[config.mk]
export PLATFORM = asap7
export DESIGN_NAME = quad_encoder_gen_flat
export DESIGN_NICKNAME = d
export VERILOG_FILES = /design/src/rtl/encoder_pkg.sv /design/src/rtl/quad_encoder_gen_if.sv /design/src/rtl/encoder_phase_decode.sv /design/src/rtl/quad_encoder_gen.sv /design/src/flat_wrapper.sv
export SDC_FILE = /design/constraint.sdc
export NUM_CORES = 1
export LEC_CHECK = 0
export BUFFER_PORTS_ARGS = -buffer_cell BUFx4_ASAP7_75t_R
export CAP_MARGIN = 20
export CORE_MARGIN = 1
export CORE_UTILIZATION = 50
export CORNER = WC
export DETAILED_ROUTE_END_ITERATION = 12
export HOLD_SLACK_MARGIN = 8.0
export PLACE_DENSITY = 0.69
export SETUP_SLACK_MARGIN = 15.0
export SLEW_MARGIN = 20
export SYNTH_ARGS = -nofsm -noshare
export SYNTH_HDL_FRONTEND = slang
export SYNTH_SLANG_ARGS = --single-unit
[constraint.sdc]
# times in ps, capacitances in fF
create_clock -name clk -period 1220 [get_ports clk]
set_clock_uncertainty 20 [all_clocks]
set_input_delay 122 -clock clk [delete_from_list [all_inputs] [get_ports clk]]
set_output_delay 122 -clock clk [all_outputs]
set_load 2 [all_outputs]
[src/rtl/encoder_pkg.sv]
// Shared definitions for the quadrature encoder generator: FSM state
// encoding and the default counter width.
package encoder_pkg;

  typedef enum logic [1:0] {
    ST_IDLE   = 2'd0,
    ST_RUN    = 2'd1,
    ST_FINISH = 2'd2
  } state_t;

  localparam int DEFAULT_CNT_W = 16;

endpackage

[src/rtl/quad_encoder_gen_if.sv]
// Control/status bundle of the quadrature encoder generator. The master
// side launches and configures the generator; the slave side is the
// generator itself.
interface quad_encoder_gen_if #(
  parameter int CNT_W = encoder_pkg::DEFAULT_CNT_W
);
  logic             start;
  logic             stop;
  logic [CNT_W-1:0] period;
  logic [CNT_W-1:0] half;
  logic [CNT_W-1:0] phase;
  logic [CNT_W-1:0] burst_num;
  logic             direction;
  logic             enc_a;
  logic             enc_b;
  logic             enc_z;
  logic             busy;
  logic             done;
  logic [CNT_W-1:0] period_cnt;

  modport master (
    output start, stop, period, half, phase, burst_num, direction,
    input  enc_a, enc_b, enc_z, busy, done, period_cnt
  );

  modport slave (
    input  start, stop, period, half, phase, burst_num, direction,
    output enc_a, enc_b, enc_z, busy, done, period_cnt
  );
endinterface

[src/rtl/encoder_phase_decode.sv]
// Per-channel level decode: a channel sits at its active level while the
// position within the period is at or below the half-period point.
module encoder_phase_decode #(
  parameter int CNT_W    = encoder_pkg::DEFAULT_CNT_W,
  parameter bit POLARITY = 1'b1
) (
  input  logic [CNT_W-1:0] count,
  input  logic [CNT_W-1:0] half,
  output logic             level
);

  assign level = (count <= half) ? POLARITY : ~POLARITY;

endmodule

[src/rtl/quad_encoder_gen.sv]
// Quadrature encoder waveform generator (A/B with programmable phase lag,
// optional index pulse Z). Optional feature macro: ENCODER_INDEX_EN adds
// the index channel; without it enc_z is tied to IDLE_LEVEL.
module quad_encoder_gen
  import encoder_pkg::*;
#(
  parameter int CNT_W      = DEFAULT_CNT_W,
  parameter bit IDLE_LEVEL = 1'b0,
  parameter bit POLARITY   = 1'b1,
  parameter int INDEX_DIV  = 4
) (
  input  logic                 clk,
  input  logic                 rstn,
  quad_encoder_gen_if.slave    bus
);

  if (INDEX_DIV < 1) begin : g_bad_index_div
    $error("INDEX_DIV must be at least 1");
  end

  state_t           state, state_n;
  logic [CNT_W-1:0] cnt, period_cnt;
  logic [CNT_W-1:0] sh_period, sh_half, sh_phase, sh_burst;
  logic             sh_dir, stop_pend;
  logic             enc_a_q, enc_b_q, enc_z_q;
  logic             launch, wrap, last_wrap;
  logic [CNT_W-1:0] bcnt;
  logic             raw_a, raw_b;

  assign launch    = (state == ST_IDLE) && bus.start && (bus.period != '0);
  assign wrap      = (state == ST_RUN) && (cnt == sh_period);
  assign last_wrap = wrap && (stop_pend ||
                     ((sh_burst != '0) && (period_cnt + CNT_W'(1) == sh_burst)));

  // B position lags A by sh_phase, wrapping around the period. Modular
  // arithmetic keeps the intermediate sum correct even at full width.
  assign bcnt = (cnt >= sh_phase) ? cnt - sh_phase
                                  : cnt + sh_period + CNT_W'(1) - sh_phase;

  encoder_phase_decode #(.CNT_W(CNT_W), .POLARITY(POLARITY)) u_dec_a (
    .count (cnt),
    .half  (sh_half),
    .level (raw_a)
  );

  encoder_phase_decode #(.CNT_W(CNT_W), .POLARITY(POLARITY)) u_dec_b (
    .count (bcnt),
    .half  (sh_half),
    .level (raw_b)
  );

  // State register.
  // NOTE: sequential state uses non-blocking assignments so every flop
  // samples pre-edge values regardless of block evaluation order.
  always_ff @(posedge clk) begin
    if (!rstn) state <= ST_IDLE;
    else       state <= state_n;
  end

  // Next-state decode.
  // NOTE: the default assignment first means every path assigns state_n,
  // so no latch is inferred.
  always_comb begin
    state_n = state;
    case (state)
      ST_IDLE:   if (launch)    state_n = ST_RUN;
      ST_RUN:    if (last_wrap) state_n = ST_FINISH;
      ST_FINISH:                state_n = ST_IDLE;
      default:                  state_n = ST_IDLE;
    endcase
  end

  // Shadow configuration, position counter, period counter and stop flag.
  always_ff @(posedge clk) begin
    if (!rstn) begin
      cnt        <= '0;
      period_cnt <= '0;
      stop_pend  <= 1'b0;
      sh_period  <= '0;
      sh_half    <= '0;
      sh_phase   <= '0;
      sh_burst   <= '0;
      sh_dir     <= 1'b0;
    end else if (launch) begin
      sh_period  <= bus.period;
      sh_half    <= bus.half;
      sh_phase   <= (bus.phase > bus.period) ? bus.period : bus.phase;
      sh_burst   <= bus.burst_num;
      sh_dir     <= bus.direction;
      cnt        <= '0;
      period_cnt <= '0;
      stop_pend  <= 1'b0;
    end else if (state == ST_RUN) begin
      if (bus.stop) stop_pend <= 1'b1;
      if (wrap) begin
        cnt        <= '0;
        period_cnt <= period_cnt + CNT_W'(1);
        sh_dir     <= bus.direction;
      end else begin
        cnt <= cnt + CNT_W'(1);
      end
    end
  end

  // Registered A/B outputs, swapped when B is to lead.
  always_ff @(posedge clk) begin
    if (!rstn) begin
      enc_a_q <= IDLE_LEVEL;
      enc_b_q <= IDLE_LEVEL;
    end else if (state == ST_RUN) begin
      enc_a_q <= sh_dir ? raw_b : raw_a;
      enc_b_q <= sh_dir ? raw_a : raw_b;
    end else begin
      enc_a_q <= IDLE_LEVEL;
      enc_b_q <= IDLE_LEVEL;
    end
  end

`ifdef ENCODER_INDEX_EN
  localparam int IDX_W = (INDEX_DIV > 1) ? $clog2(INDEX_DIV) : 1;

  logic [IDX_W-1:0] idx_cnt;

  // Modulo-INDEX_DIV period counter selecting which periods carry an index.
  always_ff @(posedge clk) begin
    if (!rstn)       idx_cnt <= '0;
    else if (launch) idx_cnt <= '0;
    else if (wrap)   idx_cnt <= (idx_cnt == IDX_W'(INDEX_DIV - 1)) ? '0
                                                                  : idx_cnt + IDX_W'(1);
  end

  // Index pulse at position 0 of each selected period, aligned with A/B.
  always_ff @(posedge clk) begin
    if (!rstn)                 enc_z_q <= IDLE_LEVEL;
    else if (state == ST_RUN)  enc_z_q <= ((cnt == '0) && (idx_cnt == '0)) ? POLARITY : ~POLARITY;
    else                       enc_z_q <= IDLE_LEVEL;
  end
`else
  assign enc_z_q = IDLE_LEVEL;
`endif

  assign bus.enc_a      = enc_a_q;
  assign bus.enc_b      = enc_b_q;
  assign bus.enc_z      = enc_z_q;
  assign bus.busy       = (state != ST_IDLE);
  assign bus.done       = (state == ST_FINISH);
  assign bus.period_cnt = period_cnt;

endmodule

[src/flat_wrapper.sv]
// flat-port wrapper written by rule: the top's interface ports become plain ports
module quad_encoder_gen_flat import encoder_pkg::*;
#(
  parameter int CNT_W      = DEFAULT_CNT_W,
  parameter bit IDLE_LEVEL = 1'b0,
  parameter bit POLARITY   = 1'b1,
  parameter int INDEX_DIV  = 4
)
  (clk, rstn, bus_start, bus_stop, bus_period, bus_half, bus_phase, bus_burst_num, bus_direction, bus_enc_a, bus_enc_b, bus_enc_z, bus_busy, bus_done, bus_period_cnt);
  quad_encoder_gen_if #(.CNT_W(CNT_W)) bus_i ();
  input  logic clk;
  input  logic rstn;
  input wire logic [$bits(bus_i.start)-1:0] bus_start;
  input wire logic [$bits(bus_i.stop)-1:0] bus_stop;
  input wire logic [$bits(bus_i.period)-1:0] bus_period;
  input wire logic [$bits(bus_i.half)-1:0] bus_half;
  input wire logic [$bits(bus_i.phase)-1:0] bus_phase;
  input wire logic [$bits(bus_i.burst_num)-1:0] bus_burst_num;
  input wire logic [$bits(bus_i.direction)-1:0] bus_direction;
  output wire logic [$bits(bus_i.enc_a)-1:0] bus_enc_a;
  output wire logic [$bits(bus_i.enc_b)-1:0] bus_enc_b;
  output wire logic [$bits(bus_i.enc_z)-1:0] bus_enc_z;
  output wire logic [$bits(bus_i.busy)-1:0] bus_busy;
  output wire logic [$bits(bus_i.done)-1:0] bus_done;
  output wire logic [$bits(bus_i.period_cnt)-1:0] bus_period_cnt;
  assign bus_i.start = bus_start;
  assign bus_i.stop = bus_stop;
  assign bus_i.period = bus_period;
  assign bus_i.half = bus_half;
  assign bus_i.phase = bus_phase;
  assign bus_i.burst_num = bus_burst_num;
  assign bus_i.direction = bus_direction;
  assign bus_enc_a = bus_i.enc_a;
  assign bus_enc_b = bus_i.enc_b;
  assign bus_enc_z = bus_i.enc_z;
  assign bus_busy = bus_i.busy;
  assign bus_done = bus_i.done;
  assign bus_period_cnt = bus_i.period_cnt;
  quad_encoder_gen #(.CNT_W(CNT_W), .IDLE_LEVEL(IDLE_LEVEL), .POLARITY(POLARITY), .INDEX_DIV(INDEX_DIV)) u_core (.clk(clk), .rstn(rstn), .bus(bus_i));
endmodule
Yosys cells after proc, flatten, opt, wreduce, memory -nomap -nowiden
Cells that the tools add are included.

Bitwise logic cells: 1. $lt $le $gt $ge: 4. Multiplexer cells: 13. $add $sub $neg: 6. Reductions and logical operators: 18. Equality and inequality tests: 6.

Operator list (count): adder 16 x 1 -> 16 bit (second input constant) (3); two-way mux 16 bit (3); equality test 16 bit (2); <= comparator 16 bit (2); nonzero test 16 bit (2); subtractor 16 bit (2); adder 16 bit (1); >= comparator 16 bit (1); > comparator 16 bit (1); AND reduction 2 bit (5); two-way mux 1 bit (7); nonzero test 2 bit (3); logical AND 1 bit (5); two-way mux 2 bit (2); inequality test 2 x 1 -> 1 bit (second input constant) (2); one-hot mux 2 bit (2 select lines) (1); equality test 2 x 1 -> 1 bit (second input constant) (1); equality test 2 bit (second input constant) (1); logical NOT 2 bit (1); OR reduction 2 bit (1); logical OR 1 bit (1); inverter 1 bit (1).

Bits of input ports: 69. Register bits: 102.

Logic depth before layout (Yosys ltp)
Gate-level depths: netlist of run 1.

Word-level depth: 7. Mapped depth: 18.

Hierarchy
Synthesis of run 1 repeated with hierarchy kept, for this count alone.

Cells, all modules: 1097. Area, all modules: 129.616 µm².

By module, submodules not included: quad_encoder_gen (times used 1, seq. area each 29.743 µm², area each 117.048 µm², cells an instance 969); encoder_phase_decode (times used 2, seq. area each 0.000 µm², area each 6.284 µm², cells an instance 64).

Least setup slack after synthesis of run 1
OpenSTA, ideal clock, no wires.

Path type: flip-flop to flip-flop. Start: register u_core.cnt[2]. End: register u_core.enc_a_q (netlist: u_core.bus.enc_a). Period minus slack after synthesis: 938.6 ps. Library setup time: 9.8 ps. Cell stages (with the launch flop): 15. Arrival: 908.8 ps. Path buffers: 0. Path slack: 281.4 ps. Cells stage by stage: DFFHQNx1 FAx1 OA211x2 OR2x2 OA21x2 OR4x1 AND3x1 AO211x2 OAI21x1 XNOR2x2 OR4x1 OR4x1 AO21x1 AND4x1 OA31x2.

Cells in the longest elaborated chain, start to end: 7. Elaborated cells on any way between the ends: 11.

RTL lines: start, declared (RTL line quad_encoder_gen.sv:22) `logic [CNT_W-1:0] cnt, period_cnt;`; start signal, assigned (RTL line quad_encoder_gen.sv:100) `cnt <= cnt + CNT_W'(1);`; adder 16 bit (RTL line quad_encoder_gen.sv:38) `: cnt + sh_period + CNT_W'(1) - sh_phase;`; adder 16 x 1 -> 16 bit (RTL line quad_encoder_gen.sv:38); subtractor 16 bit (RTL line quad_encoder_gen.sv:38); two-way mux 16 bit (RTL line quad_encoder_gen.sv:37) `assign bcnt = (cnt >= sh_phase) ? cnt - sh_phase`; <= comparator 16 bit (RTL line encoder_phase_decode.sv:12) `assign level = (count <= half) ? POLARITY : ~POLARITY;`; two-way mux 1 bit (RTL line encoder_phase_decode.sv:12); two-way mux 1 bit (*) (RTL line quad_encoder_gen.sv:111) `enc_a_q <= sh_dir ? raw_b : raw_a;`; end signal, assigned (RTL line quad_encoder_gen.sv:111); end, declared (RTL line quad_encoder_gen.sv:25) `logic enc_a_q, enc_b_q, enc_z_q;`.

Mark *: on every way between the ends. The rest lies on a longest branch, timed or not. A chain may end at the register's enable or synchronous reset.

Worst setup path after layout of run 1
Start: register u_core.cnt[1]. End: register u_core.enc_a_q (netlist: u_core.bus.enc_a).

The elaborated chain is that of the path after synthesis.

==> metrics.txt, run 1 <==
synth warn=1; DR WL M3=between 1 and 1.5 mm; Inserted Diodes=0; CP Capture Type=register; #FFs+latches synth=roughly 100; top cell type's share of synthesized area=0.227; highest clock rate=approximately 960 MHz; Most used DFF post-synth=DFFHQNx1; Buffers on Ports=about 90; Slew headroom=0.271; max-slew violations=0; Fin. Hold Viols=0; die area=around 330 um^2; hold buffer count at cts=0; Post-Syn Nets=1176; PostCTS Resize Cnt=0; iteration-0 DRC count of the detailed router=255; footprint of the multi-input gates=approximately 88 um^2; LEAKAGE=~1.7 uW; RSZ-0062 raised after global routing=false; # IOs=90; drc violations=0; die outline height=18.2 um; first-pass GRT wire length=~4.6 mm; dpl ws=roughly 190 ps; syn_area_per_cell=0.120 um^2; dpl hpwl=between 2 and 2.5 mm; # fillers=approximately 1.4k; worst skew pair latency=~110 ps; Worst Setup Start Kind=register; CTS sink count=102; CTS Buf Count=9; Yosys cell types=a little over 40; routed length on M2=about 1.2 mm; Hold Crit Class=input port to register; clock root cell=BUFx4; PD cells=around 2500 nW/um^2; drt wl/cell=around 2.5 um; Initial DRT Pass Iterations=4; Least-Margin Pin Slew=approximately 230 ps; Starting Density=0.510; top cells by count, synth=123 x AO21x1, 107 x INVx1, 104 x BUFx2, 102 x DFFHQNx1, 80 x OA211x2; # H-tree levels=3; antenna-violating nets left=0; register area=just under 30 um^2; Final #Nets=approximately 1.2k; clk slew on worst S/H paths=61 ps; synthesized instance count=1091; die width=approximately 18 um; fraction of registers with async set/reset=0; Final Wtd Congestion=0.613; row cnt=59; top cell type by total area after synthesis=DFFHQNx1; number of setup buffers added after CTS=0; Max IR drop VDD=between 1 and 1.5 mV; fin crit period=around 1000 ps; CP max FO=14; clk buf depth=2; area delta synth->final=6.28%; sequential fraction of the synthesis area=0.227; WL final=roughly 3.0 mm; final period utilization=0.857; via count=about 9.6k; Synth Cell Area=about 130 um^2; number of global-route vias before repair=between 8k and 9k; DR vias/cell=between 7 and 8; Crit path required time=between 1000 and 1500 ps; WL M4=325 um; CTS tree=done; Global Route Usage Sum=0.110; final setup vio count=0; flop2flop setup slack=between 150 and 200 ps; worst setup margin=approximately 170 ps; most common cell in the netlist=AO21x1; CP arrival=~1100 ps; core area=257 um^2; TNS Setup=0 ps; outcome=complete, no violations; largest net degree at the start of global routing=between 90 and 100; total global routing overflow=0; share of cells above drive strength 1=0.426; synth top area cells=DFFHQNx1 23%, XNOR2x2 8.8%, AO21x1 8.2%; critical path class=register to register; Max Cap Viol=0
[layer usage]
layer  GRT usage  vias up  part of all wire
M4        0.0300       57              0.11
M5        0.0155        0             0.015
M7             0        -                 0
M2         0.285     5270              0.42
M6             0        0                 0
M1             -     3697                 -
M3         0.204      561              0.45
[final timing paths]
path	from	cells past startpoint	endpoint
worst max-delay path	u_core.cnt[1]	15	u_core.bus.enc_a
worst min-delay path	bus_burst_num[7]	2	u_core.sh_burst[7]
worst max register to register	u_core.cnt[1]	15	u_core.bus.enc_a
worst min register to register	u_core.bus.period_cnt[14]	2	u_core.bus.period_cnt[15]
[critical path, cell delays in order (launching register included)]
cell	delay, ps
DFFHQNx1	121
INVx1	61
FAx1	71
INVx1	29
MAJx2	48
MAJx2	48
AO21x1	65
AO21x1	102
NAND2x1	124
AO21x1	61
XNOR2x2	58
OR4x1	57
OR4x1	69
AO21x1	38
AND4x1	30
OA31x2	38
[where the power goes]
| part | switching [uW] | internal (uW) | total, uW | leakage [uW] |
|---|---|---|---|---|
| logic | 86.2 | 110 | 198 | 1.38 |
| registers | 10.2 | 88.3 | 98.8 | 0.275 |
| clock network | 34.8 | 15.9 | 50.7 | 0.0350 |
[cell families after synthesis]
logic type	synth area share
other	0.000333
adder cells (fa/ha/maj)	0.0649
AO/OA/AOI/OAI	0.264
AND/OR/NAND/NOR	0.199
XOR/XNOR	0.144
buffers and inverters	0.101
flip-flops	0.227
[layout make-up]
class	count	share of cell area
Clock buffer	9	0.00659
Tap cell	118	0.0247
Timing Repair Buffer	96	0.0739
Inverter	108	0.0340
Tie cell	1	0.000314
Multi-Input combinational cell	766	0.632
Clock inverter	7	0.0150
Sequential cell	102	0.213
[cell usage in the layout (no fill, tap or decap), types with 17 or more instances in the layout]
cell type / netlist / routed
AND4x1: 24 / 24
INVx1: 107 / 107
OA21x2: 17 / 17
OR3x1: 29 / 29
BUFx4: 0 / 97
AND3x1: 39 / 39
MAJx2: 40 / 40
DFFHQNx1: 102 / 102
OA211x2: 80 / 80
OR4x1: 17 / 17
XNOR2x2: 72 / 72
NAND2x1: 67 / 67
XOR2x2: 46 / 46
AOI21x1: 18 / 18
AO21x1: 123 / 123
AND2x2: 62 / 62
NOR2x1: 17 / 17
[state kept, by name (all words and copies together) (netlist names)]
signal / count
u_core.bus.enc_b: 1
u_core.sh_half: 16
u_core.bus.enc_a: 1
u_core.sh_phase: 16
u_core.cnt: 16
u_core.stop_pend: 1
u_core.sh_burst: 16
u_core.sh_period: 16
u_core.bus.period_cnt: 16
u_core.sh_dir: 1
u_core.state: 2
[stage by stage]
stage	utilization	instance area [um^2]	total power, uW	std cells	hold slack (ps)
4_1_cts	0.538	138	345	1203	42.5
3_3_place_gp	0.527	135	296	1187	89.9
5_1_grt	0.542	139	359	1207	35.7
6_report	0.542	139	347	1207	45.2
3_5_place_dp	0.527	135	297	1187	90.1
2_1_floorplan	-	131	279	1091	85.2
Power figures use the tool's default switching activity.
==> run 2, diff against run 1 <==
- RECOVER_POWER: not set -> 100
==> run 2 against run 1 <==
First-iteration DRC count fell by 4.3%. Highest routed layer unchanged. Global-route usage unchanged. Non-clock buffer count unchanged. Hold slack got worse by 0.72 ps. Critical endpoint unchanged. Largest cell class unchanged. Critical path type unchanged. Combinational power hardly changed. Via count increased by 0.54%.
==> metrics.txt, run 2 (synthesized netlist as in run 1, its figures left out) <==
fin crit period=1048 ps (+2.13 ps); clk buf depth=2 (unchanged); total power draw=346 uW (-0.33%); Buffers on Ports=88 (unchanged); die width=18.2 um (unchanged); Final #Nets=1169 (unchanged); RSZ-0062 raised after global routing=false; Max IR drop VDD=1.25 mV (+0.17%); TNS Setup=0 ps (unchanged); via count=9637 (+0.54%); die outline height=18.2 um (unchanged); CP Capture Type=register; DR vias/cell=7.98 (+0.54%); CP max FO=14 (unchanged); iteration-0 DRC count of the detailed router=244 (-4.3%); number of global-route vias before repair=8567 (unchanged); Initial DRT Pass Iterations=4 (unchanged); share of cells above drive strength 1=0.426 (unchanged); Starting Density=0.510 (unchanged); drc violations=0 (unchanged); die area=331 um^2 (unchanged); number of setup buffers added after CTS=0 (unchanged); dpl hpwl=2.35 mm (unchanged); most frequent cells in the layout=123 x AO21x1, 107 x INVx1, 102 x DFFHQNx1, 97 x BUFx4, 80 x OA211x2; area delta synth->final=5.87%; CTS tree=done; largest net degree at the start of global routing=95 (unchanged); # IOs=90 (unchanged); Crit path required time=1304 ps (about the same); outcome=complete, no violations; Worst Setup Start Kind=register; max-slew violations=0 (unchanged); most used cell, CP=AO21x1; final setup vio count=0 (unchanged); worst skew pair latency=108 ps (about the same); Global Route Usage Sum=0.110 (unchanged); Fin. Hold Viols=0 (unchanged); CP arrival=1132 ps (about the same); clock root cell=BUFx4; critical path's largest stage delay=124 ps (about the same); clk slew on worst S/H paths=63 ps (+2 ps); PostCTS Resize Cnt=0 (unchanged); WL final=2.95 mm (-0.20%); critical path class=register to register; total global routing overflow=0 (unchanged); Slew headroom=0.215 (-0.0566); Final Wtd Congestion=0.613 (unchanged); Least-Margin Pin Slew=251 ps (+18.1 ps); PD cells=2490 nW/um^2 (about the same); # H-tree levels=3 (unchanged); Max Cap Viol=0 (unchanged); row cnt=59 (unchanged); antenna-violating nets left=0 (unchanged); Inserted Diodes=0 (unchanged); LEAKAGE=1.68 uW (-0.77%); most common cell after layout, fill and taps aside=AO21x1; CP max stage cell=NAND2x1; core area=257 um^2 (unchanged); highest clock rate=954 MHz (-0.20%); Hold Crit Class=input port to register; CP Cell Sequence=INVx1 -> FAx1 -> INVx1 -> MAJx2 -> MAJx2 -> AO21x1 -> AO21x1 -> NAND2x1 -> AO21x1 -> XNOR2x2 -> OR4x1 -> OR4x1 -> AO21x1 -> AND4x1 -> OA31x2; drt wl/cell=2.45 um (-0.20%); first-pass GRT wire length=4.57 mm (unchanged); CTS sink count=102 (unchanged); final period utilization=0.859 (+0.00174); hold buffer count at cts=0 (unchanged); CTS Buf Count=9 (unchanged)
-- run 2: cell types whose count changed in the layout (fill, tap and decap cells not counted) --
cell	change
BUFx16f	-2
BUFx2	+3
BUFx5	-1
-- run 2: cell type report --
type | count | area (um^2)
fillers | 1408 | 118
multi-input cells | 766 | 88.1
flip-flops and latches | 102 | 29.7
repair buffers | 96 | 9.77
inverters | 108 | 4.74
well taps | 118 | 3.44
clock inverters | 7 | 2.08
clock buffers | 9 | 0.919
tie cells | 1 | 0.0437
-- run 2: power breakdown --
group	switching (uW)	leakage (uW)	total (uW)	internal, uW
clock	34.7	0.0350	50.6	15.9
combinational	86.0	1.37	197	109
sequential	10.2	0.275	98.8	88.3
total	131	1.68	346	213
-- run 2: path summary, 6_finish.rpt --
kind                             startpoint                   endpoint  slack (ps)  cells after the start
setup / recovery              u_core.cnt[1]           u_core.bus.enc_a         172                     15
setup reg to reg              u_core.cnt[1]           u_core.bus.enc_a         172                     15
hold reg to reg   u_core.bus.period_cnt[14]  u_core.bus.period_cnt[15]          88                      2
hold / removal             bus_burst_num[7]         u_core.sh_burst[7]          44                      2
-- run 2: per-layer routing --
| metal | track usage | up-vias | routed length (um) |
|---|---|---|---|
| M1 | - | 3699 | - |
| M6 | 0 | 0 | 0 |
| M2 | 0.285 | 5286 | 1240 |
| M4 | 0.0300 | 62 | 329 |
| M5 | 0.0155 | 0 | 44 |
| M3 | 0.204 | 590 | 1340 |
| M7 | 0 | - | 0 |
-- run 2: worst max-delay path: cells and delay by family (launching register included) --
kind | cells | cell delay [ps]
compound gates | 5 | 304
xor+xnor | 1 | 58
fa+ha+maj | 3 | 167
buf+inv | 2 | 90
flops | 1 | 121
simple gates | 4 | 280
-- run 2: through the flow --
stage / hold WS [ps] / utilization / worst slack, ps / std cells / cell area [um^2]
floorplan: 85.2 / - / 281 / 1091 / 131
global placement: 89.9 / 0.527 / 203 / 1187 / 135
detailed placement: 90.1 / 0.527 / 189 / 1187 / 135
CTS: 42.5 / 0.538 / 179 / 1203 / 138
global route: 35.7 / 0.540 / 143 / 1207 / 139
finish: 44.5 / 0.540 / 172 / 1207 / 139
==> run 3, diff against run 2 <==
- MAX_ROUTING_LAYER: not set -> M5
==> run 3 against run 2 <==
Critical endpoint unchanged. Clock power grew 21%. Maximum frequency is essentially flat. Power grew 2.8%. Routed wire length grew 0.61%. Non-clock buffer count shrank 2. Utilization is essentially flat.
==> metrics.txt, run 3 (synthesized netlist as in run 1, its figures left out) <==
part of the power in registers=0.278 (-0.008); CP Cell Sequence=INVx1 -> FAx1 -> INVx1 -> MAJx2 -> MAJx2 -> AO21x1 -> AO21x1 -> NAND2x1 -> AO21x1 -> XNOR2x2 -> OR4x1 -> OR4x1 -> AO21x1 -> AND4x1 -> OA31x2; CP max stage cell=NAND2x1; PostCTS Resize Cnt=0 (unchanged); drc violations=0 (unchanged); CTS Buf Count=9 (unchanged); Initial DRT Pass Iterations=4 (unchanged); iteration-0 DRC count of the detailed router=192 (-21%); RSZ-0062 raised after global routing=false; CTS sink count=102 (unchanged); worst setup margin=171 ps (-0.518 ps); routed length on M2=1.28 mm (+3.1%); row cnt=59 (unchanged); final period utilization=0.860 (about the same); most common cell after layout, fill and taps aside=AO21x1; Worst Setup Start Kind=register; DR WL M3=1.35 mm (+1.1%); number of setup buffers added after CTS=0 (unchanged); Least-Margin Pin Slew=252 ps (+0.765 ps); Starting Density=0.510 (unchanged); Final Wtd Congestion=0.691 (+13%); # H-tree levels=3 (unchanged); number of global-route vias before repair=8696 (+1.5%); Post-Route Utilization=0.540 (about the same); DR vias/cell=7.90 (-1.1%); total global routing overflow=0 (unchanged); TNS Setup=0 ps (unchanged); die outline height=18.2 um (unchanged); Logic pwr share=0.550 (-0.018); dpl ws=188 ps (-0.913 ps); LEAKAGE=1.68 uW (+0.52%); WL final=2.97 mm (+0.61%); Hold Crit Class=input port to register; footprint of the multi-input gates=88.1 um^2 (unchanged); core area=257 um^2 (unchanged); largest net degree at the start of global routing=95 (unchanged); Fin. Hold Viols=0 (unchanged); clock share of power=0.172 (+0.026); antenna-violating nets left=0 (unchanged); clk buf depth=2 (unchanged); Psw=130 uW (-0.76%); critical path's largest stage delay=126 ps (about the same); # IOs=90 (unchanged); most frequent cells in the layout=123 x AO21x1, 107 x INVx1, 102 x DFFHQNx1, 97 x BUFx4, 80 x OA211x2; final setup vio count=0 (unchanged); dpl hpwl=2.35 mm (about the same); Max IR drop VDD=1.42 mV (+14%); CP arrival=1132 ps (about the same); CTS tree=done; register area=29.7 um^2 (unchanged); highest clock rate=953 MHz (about the same); most used cell, CP=AO21x1; die area=331 um^2 (unchanged); CP Capture Type=register; Buffers on Ports=88 (unchanged); clk slew on worst S/H paths=59 ps (-4 ps); via count=9516 (-1.3%); PD cells=2560 nW/um^2 (+2.8%); # fillers=1443 (+2.5%); max-slew violations=0 (unchanged); fin crit period=1049 ps (+0.518 ps); outcome=complete, no violations; worst skew pair latency=105 ps (-3 ps); Slew headroom=0.212 (-0.00239); area delta synth->final=5.84% (about the same); Inserted Diodes=0 (unchanged); WL M4=294 um (-11%); share of cells above drive strength 1=0.425 (-0.00106); critical path class=register to register; Sw Ratio=0.365 (-0.0131); drt wl/cell=2.46 um (+0.78%); clock root cell=BUFx4; hold buffer count at cts=0 (unchanged); Final #Nets=1167 (-0.17%); die width=18.2 um (unchanged); Internal=224 uW (+5.0%); CP max FO=14 (unchanged); Crit path required time=1304 ps (about the same); Max Cap Viol=0 (unchanged); Global Route Usage Sum=0.144 (+0.0341); first-pass GRT wire length=4.60 mm (+0.72%)
==> run 3: path summary, 6_finish.rpt <==
path	start	end	slack, ps	cells after the start
max	u_core.cnt[1]	u_core.bus.enc_a	171	15
min	bus_burst_num[11]	u_core.sh_burst[11]	47	2
min reg2reg	u_core.bus.period_cnt[14]	u_core.bus.period_cnt[15]	90	2
max reg2reg	u_core.cnt[1]	u_core.bus.enc_a	171	15
==> run 3: final cells by class <==
cell class / instances / share of cell area
Tie cell: 1 / 0.000315
Clock inverter: 5 / 0.0109
Sequential cell: 102 / 0.214
Timing Repair Buffer: 94 / 0.0678
Clock buffer: 11 / 0.0129
Tap cell: 118 / 0.0248
Multi-Input combinational cell: 766 / 0.635
Inverter: 108 / 0.0341
==> run 3: per-stage QoR <==
stage / power (uW) / cell area [um^2] / hold slack (ps) / instances
after detailed placement: 297 / 135 / 90.0 / 1187
after global routing: 368 / 139 / 39.7 / 1205
after global placement: 296 / 135 / 90.0 / 1187
final: 356 / 139 / 47.2 / 1205
after floorplan: 279 / 131 / 85.2 / 1091
after CTS: 356 / 139 / 45.5 / 1203
==> run 3: power by group through the flow <==
stage                     registers, uW  clock network [uW]  logic, uW
after floorplan                    98.9                   0        181
after global placement              102                   0        194
after detailed placement            102                   0        195
after CTS                          98.8                62.1        195
after global routing               99.6                64.4        204
final                              98.9                61.4        196
==> run 3: layer usage <==
layer / track usage / part of all wire
M6: - / 0
M4: 0.0250 / 0.099
M7: - / 0
M2: 0.290 / 0.43
M5: 0.0158 / 0.015
M3: 0.207 / 0.45
==> run 3: critical path, delay by kind of cell, from the launching register on <==
family,cells,cell delay [ps]
buffers and inverters,2,90
adder cells (fa/ha/maj),3,166
AO/OA/AOI/OAI,5,302
XOR/XNOR,1,58
AND/OR/NAND/NOR,4,284
flip-flops,1,119
